File: config.mk
export PLATFORM = asap7
export DESIGN_NAME = rv32i_multicycle_ctrl
export DESIGN_NICKNAME = d
export VERILOG_FILES = /design/src/rtl/rv32i_multicycle_ctrl.sv
export SDC_FILE = /design/constraint.sdc
export NUM_CORES = 1
export LEC_CHECK = 0
export ABC_AREA = 1
export BUFFER_PORTS_ARGS = -buffer_cell BUFx2_ASAP7_75t_R
export CAP_MARGIN = 20
export CELL_PAD_IN_SITES_DETAIL_PLACEMENT = 1
export CELL_PAD_IN_SITES_GLOBAL_PLACEMENT = 1
export CORE_ASPECT_RATIO = 1.2
export CORE_MARGIN = 2
export CORE_UTILIZATION = 44
export CORNER = TC
export DETAILED_ROUTE_END_ITERATION = 16
export GPL_TIMING_DRIVEN = 0
export PLACE_DENSITY = 0.85
export SYNTH_ARGS = -nofsm -noshare
export SYNTH_HDL_FRONTEND = slang
export SYNTH_SLANG_ARGS = --single-unit
File: constraint.sdc
# times in ps, capacitances in fF
create_clock -name clk -period 371 [get_ports clk]
set_clock_uncertainty 20 [all_clocks]
set_input_delay 55.65 -clock clk [delete_from_list [all_inputs] [get_ports clk]]
set_output_delay 55.65 -clock clk [all_outputs]
set_load 0.5 [all_outputs]
File: src/rtl/rv32i_multicycle_ctrl.sv
// Multi-cycle main controller for an RV32I core.
// Walks one instruction at a time through fetch / decode / execute / memory /
// writeback, driving the shared-datapath steering signals as Moore decodes of
// the current state. It also counts retired instructions and parks in a sticky
// trap state on an illegal opcode or on a memory handshake that never completes.
module rv32i_multicycle_ctrl #(
  parameter int MEM_TIMEOUT = 16,
  parameter int CNT_W       = 32
) (
  input  logic             clk,
  input  logic             rst_n,
  input  logic             run,
  input  logic [6:0]       opcode,
  input  logic [2:0]       funct3,
  input  logic             zero,
  input  logic             mem_ready,
  output logic             mem_req,
  output logic             mem_we,
  output logic             ir_write,
  output logic             pc_write,
  output logic [1:0]       pc_src,
  output logic [1:0]       alu_op,
  output logic [1:0]       alu_src_a,
  output logic [1:0]       alu_src_b,
  output logic             reg_write,
  output logic [1:0]       wb_sel,
  output logic [3:0]       state_o,
  output logic             trap,
  output logic [1:0]       trap_cause,
  output logic [CNT_W-1:0] instret
);

  localparam logic [3:0] S_IDLE     = 4'd0;
  localparam logic [3:0] S_FETCH    = 4'd1;
  localparam logic [3:0] S_DECODE   = 4'd2;
  localparam logic [3:0] S_EXEC_R   = 4'd3;
  localparam logic [3:0] S_EXEC_I   = 4'd4;
  localparam logic [3:0] S_EXEC_U   = 4'd5;
  localparam logic [3:0] S_MEM_ADDR = 4'd6;
  localparam logic [3:0] S_MEM_RD   = 4'd7;
  localparam logic [3:0] S_MEM_WR   = 4'd8;
  localparam logic [3:0] S_WB_ALU   = 4'd9;
  localparam logic [3:0] S_WB_MEM   = 4'd10;
  localparam logic [3:0] S_BRANCH   = 4'd11;
  localparam logic [3:0] S_JAL      = 4'd12;
  localparam logic [3:0] S_JALR     = 4'd13;
  localparam logic [3:0] S_TRAP     = 4'd14;

  localparam logic [6:0] OP_R      = 7'b0110011;
  localparam logic [6:0] OP_I      = 7'b0010011;
  localparam logic [6:0] OP_LUI    = 7'b0110111;
  localparam logic [6:0] OP_AUIPC  = 7'b0010111;
  localparam logic [6:0] OP_LOAD   = 7'b0000011;
  localparam logic [6:0] OP_STORE  = 7'b0100011;
  localparam logic [6:0] OP_BRANCH = 7'b1100011;
  localparam logic [6:0] OP_JAL    = 7'b1101111;
  localparam logic [6:0] OP_JALR   = 7'b1100111;

  localparam logic [1:0] CAUSE_ILLEGAL = 2'b01;
  localparam logic [1:0] CAUSE_BUS     = 2'b10;

  // Wait counter holds 0..MEM_TIMEOUT-1; the last value marks the final allowed wait.
  localparam int             TW       = $clog2(MEM_TIMEOUT + 1);
  localparam logic [TW-1:0]  TMO_LAST = TW'(MEM_TIMEOUT - 1);
  localparam logic [TW-1:0]  TMO_ONE  = TW'(1);
  localparam logic [CNT_W-1:0] CNT_ONE = CNT_W'(1);

  logic [3:0]       state_r;
  logic [3:0]       state_nxt_s;
  logic [TW-1:0]    tmo_r;
  logic [TW-1:0]    tmo_nxt_s;
  logic [1:0]       cause_r;
  logic [1:0]       cause_nxt_s;
  logic [CNT_W-1:0] instret_r;
  logic             retire_s;
  logic [3:0]       after_retire_s;
  logic             tmo_last_s;

  // Conditional branch outcome: BEQ takes on zero, BNE on non-zero.
  function automatic logic branch_taken(input logic [2:0] f3, input logic z);
    return ((f3 == 3'b000) && z) || ((f3 == 3'b001) && !z);
  endfunction

  assign after_retire_s = run ? S_FETCH : S_IDLE;
  assign tmo_last_s     = (tmo_r == TMO_LAST);

  // Next-state, wait-counter, trap-cause and retire decisions.
  always_comb begin
    state_nxt_s = state_r;
    tmo_nxt_s   = {TW{1'b0}};
    cause_nxt_s = cause_r;
    retire_s    = 1'b0;
    case (state_r)
      S_IDLE: state_nxt_s = run ? S_FETCH : S_IDLE;
      S_FETCH: begin
        if (mem_ready) begin
          state_nxt_s = S_DECODE;
        end else if (tmo_last_s) begin
          state_nxt_s = S_TRAP;
          cause_nxt_s = CAUSE_BUS;
        end else begin
          tmo_nxt_s = tmo_r + TMO_ONE;
        end
      end
      S_DECODE: begin
        case (opcode)
          OP_R:              state_nxt_s = S_EXEC_R;
          OP_I:              state_nxt_s = S_EXEC_I;
          OP_LUI, OP_AUIPC:  state_nxt_s = S_EXEC_U;
          OP_LOAD, OP_STORE: state_nxt_s = S_MEM_ADDR;
          OP_BRANCH: begin
            if ((funct3 == 3'b000) || (funct3 == 3'b001)) begin
              state_nxt_s = S_BRANCH;
            end else begin
              state_nxt_s = S_TRAP;
              cause_nxt_s = CAUSE_ILLEGAL;
            end
          end
          OP_JAL:  state_nxt_s = S_JAL;
          OP_JALR: state_nxt_s = S_JALR;
          default: begin
            state_nxt_s = S_TRAP;
            cause_nxt_s = CAUSE_ILLEGAL;
          end
        endcase
      end
      S_EXEC_R, S_EXEC_I, S_EXEC_U: state_nxt_s = S_WB_ALU;
      S_MEM_ADDR: state_nxt_s = opcode[5] ? S_MEM_WR : S_MEM_RD;
      S_MEM_RD: begin
        if (mem_ready) begin
          state_nxt_s = S_WB_MEM;
        end else if (tmo_last_s) begin
          state_nxt_s = S_TRAP;
          cause_nxt_s = CAUSE_BUS;
        end else begin
          tmo_nxt_s = tmo_r + TMO_ONE;
        end
      end
      S_MEM_WR: begin
        if (mem_ready) begin
          state_nxt_s = after_retire_s;
          retire_s    = 1'b1;
        end else if (tmo_last_s) begin
          state_nxt_s = S_TRAP;
          cause_nxt_s = CAUSE_BUS;
        end else begin
          tmo_nxt_s = tmo_r + TMO_ONE;
        end
      end
      S_WB_ALU, S_WB_MEM, S_BRANCH, S_JAL, S_JALR: begin
        state_nxt_s = after_retire_s;
        retire_s    = 1'b1;
      end
      S_TRAP:  state_nxt_s = S_TRAP;
      default: state_nxt_s = S_IDLE;
    endcase
  end

  // State, wait counter, trap cause and retired-instruction counter.
  always_ff @(posedge clk or negedge rst_n) begin
    if (!rst_n) begin
      state_r   <= S_IDLE;
      tmo_r     <= {TW{1'b0}};
      cause_r   <= 2'b00;
      instret_r <= {CNT_W{1'b0}};
    end else begin
      state_r   <= state_nxt_s;
      tmo_r     <= tmo_nxt_s;
      cause_r   <= cause_nxt_s;
      instret_r <= retire_s ? (instret_r + CNT_ONE) : instret_r;
    end
  end

  // Datapath steering decoded from the current state (Mealy only for the handshake and branch).
  always_comb begin
    mem_req   = 1'b0;
    mem_we    = 1'b0;
    ir_write  = 1'b0;
    pc_write  = 1'b0;
    pc_src    = 2'b00;
    alu_op    = 2'b00;
    alu_src_a = 2'b00;
    alu_src_b = 2'b00;
    reg_write = 1'b0;
    wb_sel    = 2'b00;
    case (state_r)
      S_FETCH: begin
        mem_req   = 1'b1;
        alu_src_b = 2'b10;
        ir_write  = mem_ready;
        pc_write  = mem_ready;
      end
      S_DECODE: alu_src_b = 2'b01;
      S_EXEC_R: begin
        alu_src_a = 2'b01;
        alu_op    = 2'b10;
      end
      S_EXEC_I: begin
        alu_src_a = 2'b01;
        alu_src_b = 2'b01;
        alu_op    = 2'b10;
      end
      S_EXEC_U: begin
        alu_src_a = opcode[5] ? 2'b10 : 2'b00;
        alu_src_b = 2'b01;
      end
      S_MEM_ADDR: begin
        alu_src_a = 2'b01;
        alu_src_b = 2'b01;
      end
      S_MEM_RD: mem_req = 1'b1;
      S_MEM_WR: begin
        mem_req = 1'b1;
        mem_we  = 1'b1;
      end
      S_WB_ALU: reg_write = 1'b1;
      S_WB_MEM: begin
        reg_write = 1'b1;
        wb_sel    = 2'b01;
      end
      S_BRANCH: begin
        alu_src_a = 2'b01;
        alu_op    = 2'b01;
        pc_src    = 2'b01;
        pc_write  = branch_taken(funct3, zero);
      end
      S_JAL: begin
        reg_write = 1'b1;
        wb_sel    = 2'b10;
        pc_write  = 1'b1;
        pc_src    = 2'b01;
      end
      S_JALR: begin
        alu_src_a = 2'b01;
        alu_src_b = 2'b01;
        reg_write = 1'b1;
        wb_sel    = 2'b10;
        pc_write  = 1'b1;
        pc_src    = 2'b10;
      end
      default: mem_req = 1'b0;
    endcase
  end

  assign state_o    = state_r;
  assign trap       = (state_r == S_TRAP);
  assign trap_cause = cause_r;
  assign instret    = instret_r;

endmodule

==> results_dict.tcl <==
set metrics [dict create \
    cts_tree "done" \
    final_area_um2 56.34 \
    cp_slowest_cell "DFFASRHQNx1" \
    setup_tns_ps 0 \
    startpoint "state_o[3]$_DFF_PN0_" \
    peakVddDrop_mv 3.483 \
    ant_nets 0 \
    ys_seq_area_frac 0.3555 \
    dpl.hpwl_um 851.6 \
    vias 3285 \
    p_int_mw 0.3066 \
    track_usage 0.06246 \
    path_clk_slew_ps 27 \
    hold_viol_final 0 \
    wl_m4_um 87 \
    postSynthAreaPerCell_um2 0.1284 \
    wl_per_cell_um 1.836 \
    die_w_um 13.32 \
    yosys.area.top_type "DFFASRHQNx1" \
    hold_class "in2async" \
    worstSetupStartpointType "flop" \
    yosysUniqueCellTypes 37 \
    clock_power_share 0.137 \
    chipHeight_um 15.18 \
    reg2reg_slack_ps 39 \
    clockRootBuffer "BUFx4" \
    setup_viol 0 \
    area_growth_pct 22.86 \
    gp_congestion 0.5352 \
    grt_max_degree 44 \
    wirelength_m2_um 349 \
    first_iter_violations 76 \
    period_share 0.9751 \
    pwr-share-seq 0.276 \
    vias_per_cell 5.856 \
    port-buffer-count 68 \
    maxSlewHeadroom 0.3761 \
    cts_max_level 2 \
    syn_inst 357 \
    m3_wirelength_um 555 \
    core_um2 99.73 \
    synth_area_leaders "DFFASRHQNx1 (36%), NOR2x1 (9.5%), XOR2x2 (7.0%)" \
    final_cells 561 \
    final_max_slew_viol_count 0 \
    cap_violations 0 \
    wl_um 1030 \
    floorplan.initialDensity 0.4598 \
    cts.sinks 43 \
    grt-ovfl-total 0 \
    comb_power_share 0.587 \
    tightest_slew_ps 199.6 \
    io_pins 69 \
    cp_cell_sequence "BUFx6f > INVx6 > NOR2x1 > AND3x1 > OR3x1 > BUFx3 > BUFx2" \
    ys_warn_count 1 \
    rr_startpoint "state_o[1]$_DFF_PN0_" \
    status "complete, no violations" \
    fin_crit_ps 361.7 \
    async_flop_share 1.000 \
    rsz0062_at_grt "no" \
    die_area_um2 202.2 \
    cpPeakStageDelay_ps 63 \
    drc 0 \
    yosys-top-cells-count "INVx1 (71), NOR2x1 (50), DFFASRHQNx1 (43), NAND2x1 (36), AND3x1 (23)" \
    timing.hold.ws_ps 6.353 \
    pre_cts_ws_ps 25.20 \
    placed_cells 547 \
    ys_ff_latch 43 \
    fin_nets 495 \
    crit_type "reg2out" \
    finalWorstSetupSlack_ps 9.254 \
    path_max_fanout 8 \
    cts_max_path_buffers 2 \
    power.total_mw 0.5502 \
    clk_latency_ps 58 \
    numCtsBuffers 5 \
    worstPathRequired_ps 295 \
    p_sw_frac 0.4426 \
    fmax_ghz 2.764 \
    power_switching_mw 0.2435 \
    drive_above_1_share 0.2952 \
    yosys.cell_count.top_type "INVx1" \
    post-route-util 0.5649 \
    antennaDiodeCount 0 \
    synth.top_cell.area_share 0.3555 \
    grt_pass1_wl_um 1671 \
    crit_arrival_ps 286 \
    placed_area_um2 54.98 \
    crit_path_end_kind "output port" \
    grt_pass1_vias 3366 \
    rows 40 \
    first_pass_iters 3 \
    p_leak_nw 43.00 \
    p_per_area_mw_per_mm2 9766 \
    synth_area_um2 45.85 \
    ys.flop_type "DFFASRHQNx1" \
]
-- registers in the layout, summed over array words and instances (netlist names) --
name	flops
trap_cause	2
instret	32
state_o	4
tmo_r	5
-- layout by cell type (no fill, tap or decap), drive strengths merged --
| master | n |
|---|---|
| AO221 | 1 |
| OAI22 | 1 |
| NOR3 | 13 |
| AND4 | 3 |
| AND2 | 18 |
| BUF | 84 |
| NAND3 | 13 |
| NAND2 | 39 |
| AO32 | 1 |
| DFFASRHQN | 43 |
| OAI21 | 4 |
| AND3 | 25 |
| INV | 77 |
| AOI21 | 11 |
| NOR2 | 52 |
| AO21 | 15 |
| OR3 | 8 |
| XOR2 | 22 |
| AND5 | 1 |
| AO22 | 1 |
| TIEHI | 43 |
| OA21 | 4 |
| OR4 | 2 |
-- worst max-delay path, delay by kind of cell, from the launching register on --
family,cells,cell delay [ps]
buf+inv,4,74
flops,1,63
simple gates,3,90
-- power groups by stage --
| stage | sequential [mW] | clock [mW] | combinational (mW) |
|---|---|---|---|
| detailed placement | 0.163 | 0 | 0.304 |
| global placement | 0.162 | 0 | 0.301 |
| CTS | 0.152 | 0.0771 | 0.326 |
| global route | 0.153 | 0.0810 | 0.340 |
| finish | 0.152 | 0.0754 | 0.323 |
| floorplan | 0.160 | 0 | 0.230 |
-- kinds of logic after synthesis --
kind of cell	share of synthesized area
AO/OA/AOI/OAI	0.08744
other	0.0009539
AND/OR/NAND/NOR	0.3908
flip-flops	0.3555
XOR/XNOR	0.07758
buffers and inverters	0.08776
-- final timing paths --
| kind | endpoint | cells after the start |
|---|---|---|
| worst max-delay path | mem_req | 7 |
| worst min-delay path | instret[27]$_DFFE_PN0P_ | 1 |
| worst max register to register | instret[28]$_DFFE_PN0P_ | 9 |
| worst min register to register | trap_cause[0]$_DFFE_PN0P_ | 1 |
| max in group asynchronous | instret[8]$_DFFE_PN0P_ | 1 |
| min in group clk | state_o[0]$_DFF_PN0_ | 4 |
-- routing by layer --
layer | track usage | vias up | part of all wire
M1 | - | 1304 | -
M2 | 0.1159 | 1796 | 0.34
M3 | 0.1411 | 140 | 0.54
M4 | 0.02702 | 45 | 0.084
M5 | 0.01760 | 0 | 0.037
M6 | 0 | 0 | 0
M7 | 0 | - | 0
-- area by class of cell --
cell class / instances / area (um^2)
fillers: 769 / 43.39
multi-input cells: 234 / 25.54
flip-flops and latches: 43 / 16.30
repair buffers: 74 / 5.526
inverters: 75 / 3.455
well taps: 80 / 2.333
tie cells: 43 / 1.881
clock buffers: 6 / 0.5832
plain buffers: 4 / 0.5686
clock inverters: 2 / 0.1458
-- repair_timing --
item	CTS	global route
setup buffers	5	0
endpoints found under the setup margin	5	0
gates resized for setup	1	0
hold endpoints to repair	1	0
hold buffers	1	0
Note: power is estimated with default switching activity, not from simulation.
